===== config.mk =====
export PLATFORM = ihp-sg13g2
export DESIGN_NAME = alu_nxn_seq
export DESIGN_NICKNAME = d
export VERILOG_FILES = /design/src/rtl/alu_nxn_seq.sv
export SDC_FILE = /design/constraint.sdc
export NUM_CORES = 1
export LEC_CHECK = 0
export BUFFER_PORTS_ARGS = -buffer_cell sg13g2_buf_4
export CORE_MARGIN = 22
export CORE_UTILIZATION = 60
export DETAILED_ROUTE_END_ITERATION = 16
export PLACE_DENSITY_LB_ADDON = 0.12
export SLEW_MARGIN = 30
export SYNTH_ARGS = -nofsm -noshare
export SYNTH_HDL_FRONTEND = slang
export SYNTH_SLANG_ARGS = --single-unit

===== constraint.sdc =====
create_clock -name clk -period 2.4 [get_ports clk]
set_input_delay 0.36 -clock clk [delete_from_list [all_inputs] [get_ports clk]]
set_output_delay 0.36 -clock clk [all_outputs]
set_load 0.05 [all_outputs]

===== src/rtl/alu_nxn_seq.sv =====
// Parametrised sequential ALU: single-cycle ADD/SUB/logic/NOT plus iterative
// shift-add multiply and restoring divide, sequenced by a start/busy/done handshake.
module alu_nxn_seq #(
    parameter int W = 8
) (
    input  logic           clk,
    input  logic           rst_n,
    input  logic           start,
    input  logic [W-1:0]   a,
    input  logic [W-1:0]   b,
    input  logic           cin,
    input  logic [2:0]     op,
    output logic [2*W-1:0] res,
    output logic           busy,
    output logic           done,
    output logic           dz
);

    localparam int CW = $clog2(W + 1);

    localparam logic [2:0] OP_ADD = 3'b000;
    localparam logic [2:0] OP_SUB = 3'b001;
    localparam logic [2:0] OP_AND = 3'b010;
    localparam logic [2:0] OP_OR  = 3'b011;
    localparam logic [2:0] OP_XOR = 3'b100;
    localparam logic [2:0] OP_MUL = 3'b101;
    localparam logic [2:0] OP_DIV = 3'b110;

    typedef enum logic {IDLE, CALC} state_t;

    state_t          state_q, state_d;
    logic [2*W:0]    acc_q, acc_d;
    logic [W-1:0]    opnd_q, opnd_d;
    logic            is_div_q, is_div_d;
    logic [CW-1:0]   cnt_q, cnt_d;
    logic [2*W-1:0]  res_d;
    logic            done_d, dz_d;

    logic [W:0]      add_sum, sub_diff;
    logic [2*W-1:0]  single_res;
    logic [W:0]      mul_sum;
    logic [2*W:0]    mul_next;
    logic [2*W:0]    div_shift;
    logic [W+1:0]    div_diff;
    logic [2*W:0]    div_next;
    logic [2*W:0]    step_next;

    // Single-cycle results come straight from the live inputs at the accepting edge.
    always_comb begin
        add_sum  = {1'b0, a} + {1'b0, b} + {{W{1'b0}}, cin};
        sub_diff = {1'b0, a} - {1'b0, b} - {{W{1'b0}}, cin};
        case (op)
            OP_ADD:  single_res = {{(W-1){1'b0}}, add_sum};
            OP_SUB:  single_res = {{(W-1){1'b0}}, sub_diff};
            OP_AND:  single_res = {{W{1'b0}}, a & b};
            OP_OR:   single_res = {{W{1'b0}}, a | b};
            OP_XOR:  single_res = {{W{1'b0}}, a ^ b};
            default: single_res = {{W{1'b0}}, ~a};
        endcase
    end

    // acc holds {partial product, remaining multiplier} for MUL and
    // {partial remainder, dividend/quotient bits} for DIV.
    always_comb begin
        mul_sum   = acc_q[2*W:W] + {1'b0, (acc_q[0] ? opnd_q : {W{1'b0}})};
        mul_next  = {1'b0, mul_sum, acc_q[W-1:1]};
        div_shift = {acc_q[2*W-1:0], 1'b0};
        div_diff  = {1'b0, div_shift[2*W:W]} - {2'b00, opnd_q};
        div_next  = div_diff[W+1] ? div_shift
                                  : {div_diff[W:0], div_shift[W-1:1], 1'b1};
        step_next = is_div_q ? div_next : mul_next;
    end

    always_comb begin
        state_d  = state_q;
        acc_d    = acc_q;
        opnd_d   = opnd_q;
        is_div_d = is_div_q;
        cnt_d    = cnt_q;
        res_d    = res;
        dz_d     = dz;
        done_d   = 1'b0;
        case (state_q)
            IDLE: begin
                if (start) begin
                    if (op == OP_MUL) begin
                        acc_d    = {{(W+1){1'b0}}, b};
                        opnd_d   = a;
                        is_div_d = 1'b0;
                        cnt_d    = '0;
                        state_d  = CALC;
                    end else if (op == OP_DIV) begin
                        acc_d    = {{(W+1){1'b0}}, a};
                        opnd_d   = b;
                        is_div_d = 1'b1;
                        cnt_d    = '0;
                        state_d  = CALC;
                    end else begin
                        res_d  = single_res;
                        dz_d   = 1'b0;
                        done_d = 1'b1;
                    end
                end
            end
            CALC: begin
                acc_d = step_next;
                cnt_d = cnt_q + CW'(1);
                if (cnt_q == CW'(W - 1)) begin
                    res_d   = step_next[2*W-1:0];
                    dz_d    = is_div_q && (opnd_q == '0);
                    done_d  = 1'b1;
                    state_d = IDLE;
                end
            end
            default: state_d = IDLE;
        endcase
    end

    always_ff @(posedge clk or negedge rst_n) begin
        if (!rst_n) begin
            state_q  <= IDLE;
            acc_q    <= '0;
            opnd_q   <= '0;
            is_div_q <= 1'b0;
            cnt_q    <= '0;
            res      <= '0;
            done     <= 1'b0;
            dz       <= 1'b0;
        end else begin
            state_q  <= state_d;
            acc_q    <= acc_d;
            opnd_q   <= opnd_d;
            is_div_q <= is_div_d;
            cnt_q    <= cnt_d;
            res      <= res_d;
            done     <= done_d;
            dz       <= dz_d;
        end
    end

    assign busy = (state_q == CALC);

endmodule


==> impl_metrics.env, run 1 <==
export IMPL_min_period_ns=1.86
export IMPL_tns_ns=0
export IMPL_ir_drop_v=0.00888
export IMPL_post_dp_hpwl_mm=14.1
export IMPL_p_leak_uw=0.323
export IMPL_outcome="completed"
export IMPL_rrSetupSlack_ns=0.55
export IMPL_post_place_cells=714
export IMPL_antennaDiodeCount=0
export IMPL_io_buffer_count=41
export IMPL_synthXorXnorAreaFrac=0.0733
export IMPL_design_area_mm2=0.00888
export IMPL_slew_headroom=0.853
export IMPL_place_area_mm2=0.00871
export IMPL_grt_pass1_wl_mm=28.4
export IMPL_cp_arrival_ns=1.98
export IMPL_route_metal3_wl_mm=6.92
export IMPL_holdPathEnd="res[14]"
export IMPL_cp_end_kind="register"
export IMPL_hp_class="reg2reg"
export IMPL_finClkSkew_ns=0.00479
export IMPL_p_per_area_mw_per_mm2=520
export IMPL_cts_made_buffers=9
export IMPL_setup_viol=0
export IMPL_yosysWarnings=1
export IMPL_drive_gt1_frac=0.0849
export IMPL_grt_total_usage=0.0911
export IMPL_finalHoldViolCount=0
export IMPL_maxCapViolCount=0
export IMPL_ys_ff_latch=49
export IMPL_r2r_end="acc_q[14]"
export IMPL_num_tap_cells=0
export IMPL_cts_hold_buf=0
export IMPL_vias=4852
export IMPL_cts_path_max_buffers=2
export IMPL_avgSynthCellArea_um2=12.3
export IMPL_rsz0062_at_grt="false"
export IMPL_post_route_util=0.666
export IMPL_final_cells=730
export IMPL_die_w_um=162
export IMPL_via_per_inst=6.65
export IMPL_min_from="res[14]"
export IMPL_start_util=0.624
export IMPL_metal2Wirelength_mm=9.34
export IMPL_final_nets=748
export IMPL_synth_mux_area_frac=0.0153
export IMPL_h_tree_depth=3
export IMPL_clockRootBuffer="buf_4"
export IMPL_grt_pass1_vias=4623
export IMPL_drc=0
export IMPL_synth_comb_area_leader="simple AND/OR/NAND/NOR gates"
export IMPL_routed_wl_mm=17.5
export IMPL_clk_pin_slew_ns=0.05
export IMPL_rows=30
export IMPL_holdPathStages=2
export IMPL_area_growth_synth_to_final_pct=6.79
export IMPL_clock_sinks=49
export IMPL_synth_seq_area_share=0.289
export IMPL_crit_reg2reg_launch="acc_q[10]"
export IMPL_slew_viol_final=0
export IMPL_r2r_cells=11
export IMPL_synth_compound_area_share=0.242
export IMPL_critPathMaxFanout=7
export IMPL_fin_crit_sh=0.776
export IMPL_required_ns=2.52
export IMPL_antenna_found_initial=0
export IMPL_grt_max_degree=9
export IMPL_drtAntennaViolNets=0
export IMPL_start_kind="input pin"
export IMPL_die_h_um=162
export IMPL_post_cts_setup_buffer_count=0
export IMPL_gp_congestion=0.505
export IMPL_dr_pass1_iters=5
export IMPL_drtIter0Drc=322
export IMPL_cts_tree="built"
export IMPL_dieArea_mm2=0.0262
export IMPL_coreArea_mm2=0.0133
export IMPL_tightest_slew_ns=0.369
export IMPL_crit_type="in2reg"
export IMPL_netlist_area_mm2=0.00832
export IMPL_drv_fanout=0
export IMPL_wire_per_inst_um=23.9
export IMPL_metal4WireLength_mm=1.15
export IMPL_max_freq_mhz=537
export IMPL_io_pins=42
export IMPL_clk_latency_ns=0.23
export IMPL_yosys_area_share_simple=0.282
export IMPL_synth_main_ff_cell="dfrbpq_1"
export IMPL_syn_instance_count=676
export IMPL_grt_ovfl_total=0
export IMPL_cts_resized=0
export IMPL_synth_nets=699
export IMPL_synth_cell_types=36
==> logic make-up after synthesis <==
kind of cell              after synthesis
AOI/OAI and AO/OA                     202
xor gates and xnor gates               42
buffers and inverters                  93
DFF                                    49
muxes                                   7
and+or+nand+nor                       283
==> cells in the final DEF (no fill, tap or decap), types with 3 or more instances in the layout <==
cell,n
a21o_1,9
a21oi_1,68
a221oi_1,19
a22oi_1,15
and2_1,23
and3_1,3
and4_1,3
buf_1,64
buf_4,50
dfrbpq_1,49
inv_1,32
mux2_1,7
nand2_1,93
nand2b_1,15
nand3_1,21
nand3b_1,3
nand4_1,3
nor2_1,67
nor2_2,3
nor2b_1,13
nor3_1,17
nor4_1,3
o21ai_1,88
or2_1,10
xnor2_1,23
xor2_1,19
==> metal layers <==
metal,track usage,share of wire,up-vias
Metal5,0,0.0023,-
Metal4,0.00454,0.066,8
Metal3,0.125,0.40,211
Metal2,0.250,0.53,2198
Metal1,-,-,2435
==> worst max-delay path: stages <==
cell and delay [ns]:
buf_4 0.07, buf_1 0.14, nor2b_2 0.14, inv_1 0.07, a21oi_2 0.08, a221oi_1 0.33, a21oi_2 0.16, nor3_1 0.14
o21ai_1 0.15, xnor2_1 0.13, a221oi_1 0.14, nor2_1 0.07
==> flip-flops by register name, indices dropped and copies added (netlist names) <==
name	flops
acc_q	17
res	16
dz	1
busy	1
opnd_q	8
cnt_q	4
is_div_q	1
done	1
==> cells in the mapped netlist (4+ instances only) <==
cell | n | area share
or2_1 | 10 | 0.011
nand2b_1 | 15 | 0.016
nor2_1 | 67 | 0.058
xnor2_1 | 23 | 0.040
buf_4 | 4 | 0.0070
o21ai_1 | 88 | 0.096
mux2_1 | 7 | 0.015
nand2_1 | 93 | 0.081
buf_2 | 10 | 0.011
a21o_1 | 9 | 0.014
nor3_1 | 17 | 0.019
dfrbpq_1 | 49 | 0.29
inv_1 | 25 | 0.016
nand3_1 | 21 | 0.023
a21oi_1 | 68 | 0.074
and2_1 | 23 | 0.025
a22oi_1 | 15 | 0.020
a221oi_1 | 19 | 0.033
buf_1 | 49 | 0.043
xor2_1 | 19 | 0.033
nor2b_1 | 13 | 0.014
==> power breakdown <==
part | total (µW) | switching (µW) | internal [µW]
registers | 1880 | 242 | 1640
logic | 2400 | 1430 | 968
clock network | 336 | 189 | 147
total | 4620 | 1870 | 2750
==> metrics by stage <==
step	hold WS [ns]	worst slack (ns)	total power, µW
2_1_floorplan	0.272	0.681	3670
3_3_place_gp	0.276	0.405	4200
3_5_place_dp	0.279	0.316	4280
4_1_cts	0.294	0.564	4620
5_1_grt	0.306	0.357	4940
6_report	0.290	0.537	4620
==> worst max path at each step <==
stage	from	endpoint	slack (ns)	cells after the start
detailed placement	b[1]	res[6]	0.32	12
floorplan	b[0]	res[5]	0.68	11
finish	b[1]	res[6]	0.54	12
CTS	acc_q[7]	res[13]	0.56	10
global placement	b[1]	res[6]	0.40	12
global route	acc_q[10]	acc_q[14]	0.36	11
==> layout make-up <==
| class | count | area [µm²] |
|---|---|---|
| clock inverter | 7 | 38.1 |
| sequential | 49 | 2400 |
| timing repair buffer | 105 | 1060 |
| multi-input combinational | 534 | 5100 |
| clock buffer | 9 | 131 |
| fill | 714 | 4460 |
| inverter | 26 | 154 |
No activity file was read; power rests on OpenSTA's default activity.
==> run 2: changes to the inputs <==
--- a/config.mk
+++ b/config.mk
@@ -5,6 +5,7 @@
 export SDC_FILE = /design/constraint.sdc
 export NUM_CORES = 1
 export LEC_CHECK = 0
+export ABC_AREA = 1
 export BUFFER_PORTS_ARGS = -buffer_cell sg13g2_buf_4
 export CORE_MARGIN = 22
 export CORE_UTILIZATION = 60
==> constraint.sdc (replaced) <==
create_clock -name clk -period 1.8 [get_ports clk]
set_input_delay 0.27 -clock clk [delete_from_list [all_inputs] [get_ports clk]]
set_output_delay 0.27 -clock clk [all_outputs]
set_load 0.05 [all_outputs]
==> run 2 against run 1 <==
Net effect:
- first-iteration DRC count rose by 5.0%
- sequential share of layout area up 3.3 points
- register-to-register slack worse by 0.50 ns
- die area down 12%
- clock skew grew 0.00095 ns
- via count shrank 15%
- synthesized area fell by 16%
- critical endpoint is now res[13]
- flip-flop and latch count stayed put
- clock power increased by 32%
- wire length shrank 16%
==> impl_metrics.env, run 2 <==
export IMPL_outcome="completed"
export IMPL_antenna_found_initial=0
export IMPL_busiest_layer="Metal2"
export IMPL_tightest_slew_ns=0.410
export IMPL_final_cell_mix="108 x nand2_1, 74 x inv_1, 64 x o21ai_1"
export IMPL_via_per_inst=6.25
export IMPL_grt_total_usage=0.0860
export IMPL_final_nets=679
export IMPL_synth_main_ff_cell="dfrbpq_1"
export IMPL_grt_pass1_vias=3910
export IMPL_start_kind="register"
export IMPL_avgSynthCellArea_um2=12.1
export IMPL_maxCapViolCount=0
export IMPL_finClkSkew_ns=0.00574
export IMPL_clockRootBuffer="buf_4"
export IMPL_p_leak_uw=0.254
export IMPL_cts_path_max_buffers=2
export IMPL_drtAntennaViolNets=0
export IMPL_r2r_end="res[13]"
export IMPL_io_pins=42
export IMPL_r2r_cells=17
export IMPL_rrSetupSlack_ns=0.05
export IMPL_required_ns=1.91
export IMPL_rsz0062_at_grt="true"
export IMPL_cts_hold_buf=0
export IMPL_antennaDiodeCount=0
export IMPL_rows=28
export IMPL_die_w_um=152
export IMPL_syn_instance_count=575
export IMPL_cts_tree="built"
export IMPL_die_h_um=152
export IMPL_cp_end_kind="register"
export IMPL_post_dp_hpwl_mm=11.9
export IMPL_reg_top3="acc_q (17), res (16), opnd_q (8)"
export IMPL_synth_cell_types=30
export IMPL_hold_slack_ns=0.227
export IMPL_p_per_area_mw_per_mm2=745
export IMPL_min_period_ns=1.75
export IMPL_crit_reg2reg_launch="opnd_q[1]"
export IMPL_clk_latency_ns=0.24
export IMPL_drc=0
export IMPL_cts_made_buffers=9
export IMPL_io_buffer_count=41
export IMPL_synth_seq_area_share=0.345
export IMPL_vias=4129
export IMPL_nFillCells=615
export IMPL_largest_register="acc_q"
export IMPL_slew_headroom=0.837
export IMPL_clk_pin_slew_ns=0.05
export IMPL_crit_type="reg2reg"
export IMPL_use_metal3=0.119
export IMPL_routed_wl_mm=14.6
export IMPL_dr_pass1_iters=5
export IMPL_setup_viol=0
export IMPL_wire_per_inst_um=22.1
export IMPL_synth_nets=598
export IMPL_ir_drop_v=0.00991
export IMPL_fin_crit_sh=0.972
export IMPL_tns_ns=0
export IMPL_h_tree_depth=3
export IMPL_grt_use_metal4=0.00554
export IMPL_netlist_area_mm2=0.00696
export IMPL_largest_reg_flops=17
export IMPL_hp_class="in2async"
export IMPL_final_common_cell="nand2_1"
export IMPL_clock_sinks=49
export IMPL_drtIter0Drc=338
export IMPL_drv_fanout=0
export IMPL_dieArea_mm2=0.0230
export IMPL_synthTopCellsByArea="dfrbpq_1 34%, nand2_1 11%, o21ai_1 8.3%"
export IMPL_netlist_area_leader_share=0.345
export IMPL_cp_arrival_ns=1.86
export IMPL_critPathMaxFanout=6
export IMPL_yosysWarnings=1
export IMPL_grt_max_degree=9
export IMPL_num_tap_cells=0
export IMPL_yosys_area_top_type="dfrbpq_1"
export IMPL_area_growth_synth_to_final_pct=14.2
export IMPL_max_freq_mhz=572
export IMPL_grt_pass1_wl_mm=23.5
export IMPL_start_util=0.612
export IMPL_ys_ff_latch=49
export IMPL_grt_ovfl_total=0
export IMPL_metal2_usage=0.234
export IMPL_finalHoldViolCount=0
export IMPL_synth_common_cells="108 x nand2_1, 68 x inv_1, 64 x o21ai_1"
export IMPL_gp_congestion=0.502
export IMPL_coreArea_mm2=0.0114
export IMPL_synth_most_common_cell="nand2_1"
export IMPL_slew_viol_final=0
export IMPL_drive_gt1_frac=0.145
## run 2: cells by family (layout without fill, tap and decap cells)
group | count (synthesis) | in the layout | synth area share
simple gates | 259 | 259 | 0.311
compound gates | 148 | 148 | 0.208
mux | 1 | 1 | 0.00261
flops | 49 | 49 | 0.345
buf+inv | 97 | 183 | 0.0905
xor+xnor | 21 | 21 | 0.0438
## run 2: how the worst max path moves through the flow
stage	startpoint	slack, ns	end	cells past startpoint
floorplan	opnd_q[0]	0.30	res[13]	17
global route	opnd_q[1]	-0.06	res[9]	16
CTS	opnd_q[0]	0.03	res[12]	15
global placement	a[0]	0.11	res[8]	24
finish	opnd_q[1]	0.05	res[13]	17
detailed placement	a[0]	0.04	res[8]	22
## run 2: per-stage QoR
stage	cell area [µm²]	power (µW)	std cells	setup slack, ns	util
final	7950	5920	661	0.0513	0.698
after global routing	7950	6310	661	-0.0577	0.698
after detailed placement	7660	5300	634	0.0411	0.673
after floorplan	6960	4520	575	0.299	-
after global placement	7650	5210	633	0.105	0.673
after CTS	7830	5740	650	0.0293	0.688
## run 2: power breakdown
part / total, µW / internal, µW / switching [µW]
Clock: 444 / 196 / 248
Sequential: 2520 / 2210 / 303
Combinational: 2960 / 1160 / 1800
## run 2: timing repair
item	4_1_cts	5_1_grt
setup buffers	0	11
resized for setup	0	10
setup endpoints to repair	0	15
## run 2: worst max-delay path: stages, from the launching register on
cell	delay (ns)
dfrbpq_2	0.21
inv_4	0.04
nor2_2	0.06
o21ai_1	0.10
nand2_2	0.05
nand2_2	0.06
nand2_2	0.04
nand3b_1	0.11
nand3_1	0.09
nand3_1	0.16
nand3_1	0.11
nand2_2	0.13
buf_1	0.10
nor2_2	0.05
a21oi_2	0.03
o21ai_1	0.11
nand2_2	0.08
o21ai_1	0.08
## run 2: area by class of cell
class	instances	area [µm²]	share of cell area
Clock buffer	9	131	0.0164
Timing Repair Buffer	95	1030	0.129
Sequential cell	49	2410	0.303
Multi-Input combinational cell	429	3940	0.495
Clock inverter	7	38.1	0.00479
Inverter	72	408	0.0514
## run 2: routing by layer
| layer | vias to the layer above | routed length (µm) | share of wire |
|---|---|---|---|
| Metal1 | 2096 | - | - |
| Metal5 | - | 13 | 0.00089 |
| Metal4 | 2 | 1110 | 0.076 |
| Metal3 | 190 | 5950 | 0.41 |
| Metal2 | 1841 | 7550 | 0.52 |
==> run 3: changes to the inputs <==
==> constraint.sdc (replaced) <==
create_clock -name clk -period 1.8 [get_ports clk]
set_input_delay 0.36 -clock clk [delete_from_list [all_inputs] [get_ports clk]]
set_output_delay 0.36 -clock clk [all_outputs]
set_load 0.05 [all_outputs]
==> run 3 against run 2 <==
Net effect:
- sequential share of layout area decreased by 0.45 points
- die area unchanged
- count of clock-buffer cells in the layout unchanged
- clock skew about the same
- cell count increased by 0.30%
- sequential power about the same
- design area increased by 1.4%
- register-to-register slack got worse by 0.03 ns
- flip-flop and latch count unchanged
- global-route usage decreased by 0.11 points
- critical path depth decreased by 1
- critical path type unchanged
==> impl_metrics.env, run 3 (synthesis results as in run 2) <==
export IMPL_power_uw=6060
export IMPL_coreArea_mm2=0.0114
export IMPL_post_place_cells=635
export IMPL_clk_pin_slew_ns=0.05
export IMPL_final_cells=663
export IMPL_ir_drop_v=0.0102
export IMPL_cp_arrival_ns=1.89
export IMPL_cp_end_kind="register"
export IMPL_rsz0062_at_grt="true"
export IMPL_cts_tree="built"
export IMPL_largest_reg_flops=17
export IMPL_slowest_delay_ns=0.22
export IMPL_rrSetupSlack_ns=0.02
export IMPL_grt_max_degree=9
export IMPL_wire_per_inst_um=22.1
export IMPL_slew_headroom=0.857
export IMPL_crit_type="reg2reg"
export IMPL_grt_pass1_vias=3895
export IMPL_clockRootBuffer="buf_4"
export IMPL_cts_path_max_buffers=2
export IMPL_clock_sinks=49
export IMPL_tightest_slew_ns=0.358
export IMPL_largest_register="acc_q"
export IMPL_rows=28
export IMPL_cpMostUsedCell="nand2_2"
export IMPL_h_tree_depth=3
export IMPL_vias=4138
export IMPL_die_h_um=152
export IMPL_die_w_um=152
export IMPL_hold_slack_ns=0.293
export IMPL_final_common_cell="nand2_1"
export IMPL_hp_class="reg2reg"
export IMPL_p_per_area_mw_per_mm2=751
export IMPL_cp_top_family="simple AND/OR/NAND/NOR gates"
export IMPL_antennaDiodeCount=0
export IMPL_drc=0
export IMPL_reg_top3="acc_q (17), res (16), opnd_q (8)"
export IMPL_area_growth_synth_to_final_pct=15.8
export IMPL_min_period_ns=1.78
export IMPL_max_freq_mhz=561
export IMPL_outcome="completed"
export IMPL_drv_fanout=0
export IMPL_grt_ovfl_total=0
export IMPL_grt_total_usage=0.0849
export IMPL_drtIter0Drc=248
export IMPL_finalHoldViolCount=0
export IMPL_dr_pass1_iters=5
export IMPL_drive_gt1_frac=0.163
export IMPL_clk_latency_ns=0.24
export IMPL_grt_pass1_wl_mm=23.2
export IMPL_io_pins=42
export IMPL_via_per_inst=6.24
export IMPL_drtAntennaViolNets=0
export IMPL_fin_crit_sh=0.990
export IMPL_start_util=0.612
export IMPL_routed_wl_mm=14.7
export IMPL_p_leak_uw=0.253
export IMPL_finClkSkew_ns=0.00571
export IMPL_post_dp_hpwl_mm=11.8
export IMPL_final_nets=681
export IMPL_critPathMaxFanout=3
export IMPL_cts_hold_buf=0
export IMPL_final_cell_mix="103 x nand2_1, 74 x inv_1, 64 x o21ai_1"
export IMPL_gp_congestion=0.503
export IMPL_cts_made_buffers=9
export IMPL_critPathBufInv=3
export IMPL_required_ns=1.91
export IMPL_io_buffer_count=41
export IMPL_slew_viol_final=0
export IMPL_antenna_found_initial=0
export IMPL_start_kind="register"
export IMPL_maxCapViolCount=0
export IMPL_num_tap_cells=0
export IMPL_setup_viol=0
export IMPL_cp_cell_sequence="inv_4, nor2_2, o21ai_1, nand2_2, nand2_2, nand2_2, nand3b_1, nand3_1, nand3_1, nand3_1, nand2_2, buf_4, buf_1, a221oi_1, o21ai_1, o21ai_1"
export IMPL_dieArea_mm2=0.0230
export IMPL_cp_slowest_cell="dfrbpq_2"
## run 3: cell count changes in the layout (fill, tap and decap cells not counted), moves of 4 or more
cell | before | now
buf_1 | 48 | 44
nand2_2 | 23 | 28
buf_8 | 2 | 6
nand2_1 | 108 | 103
## run 3: where the power goes
part	switching (µW)	internal (µW)
Clock	252	196
Combinational	1850	1260
Sequential	286	2210
Total	2390	3670
## run 3: layer usage
metal   global-route usage  wire length, µm  up-vias
Metal5                   0                4        -
Metal3               0.120             5900      174
Metal2               0.225             7690     1860
Metal4             0.00970             1080        2
Metal1                   -                -     2102
## run 3: area by class of cell
| type | instances | area [µm²] |
|---|---|---|
| clock buffer | 9 | 131 |
| clock inverter | 7 | 38.1 |
| multi-input combinational | 429 | 3960 |
| inverter | 72 | 408 |
| sequential | 49 | 2410 |
| fill | 580 | 3320 |
| timing repair buffer | 97 | 1120 |
## run 3: path summary, 6_finish.rpt
check / startpoint / endpoint / cells past startpoint
min: res[11] / res[11] / 2
max reg2reg: opnd_q[0] / res[12] / 16
min reg2reg: res[11] / res[11] / 2
max in group asynchronous: rst_n / cnt_q[2] / 3
min in group asynchronous: rst_n / res[1] / 1
max: opnd_q[0] / res[12] / 16
## run 3: what timing repair did
action	4_1_cts	5_1_grt
setup buffers	3	10
setup endpoints to repair	3	18
cloned	0	0
pin swaps	2	9
resized for setup	0	18
endpoints found under the hold margin	0	0
## run 3: stage by stage
stage / instance area [µm²] / setup TNS, ns / setup slack (ns) / util
after CTS: 7890 / 0 / 0.0140 / 0.694
after floorplan: 6960 / 0 / 0.215 / -
after detailed placement: 7700 / -0.0634 / -0.0634 / 0.677
final: 8060 / 0 / 0.0185 / 0.708
after global routing: 8060 / -1.19 / -0.118 / 0.708
after global placement: 7700 / 0 / 0.0569 / 0.677
## run 3: worst register-to-register path, stage by stage, from the launching register on
cell and delay [ns]:
dfrbpq_2 0.22, inv_4 0.03, nor2_2 0.06, o21ai_1 0.11, nand2_2 0.05, nand2_2 0.06, nand2_2 0.05, nand3b_1 0.13
nand3_1 0.10, nand3_1 0.15, nand3_1 0.11, nand2_2 0.09, buf_4 0.11, buf_1 0.07, a221oi_1 0.12, o21ai_1 0.11
o21ai_1 0.09
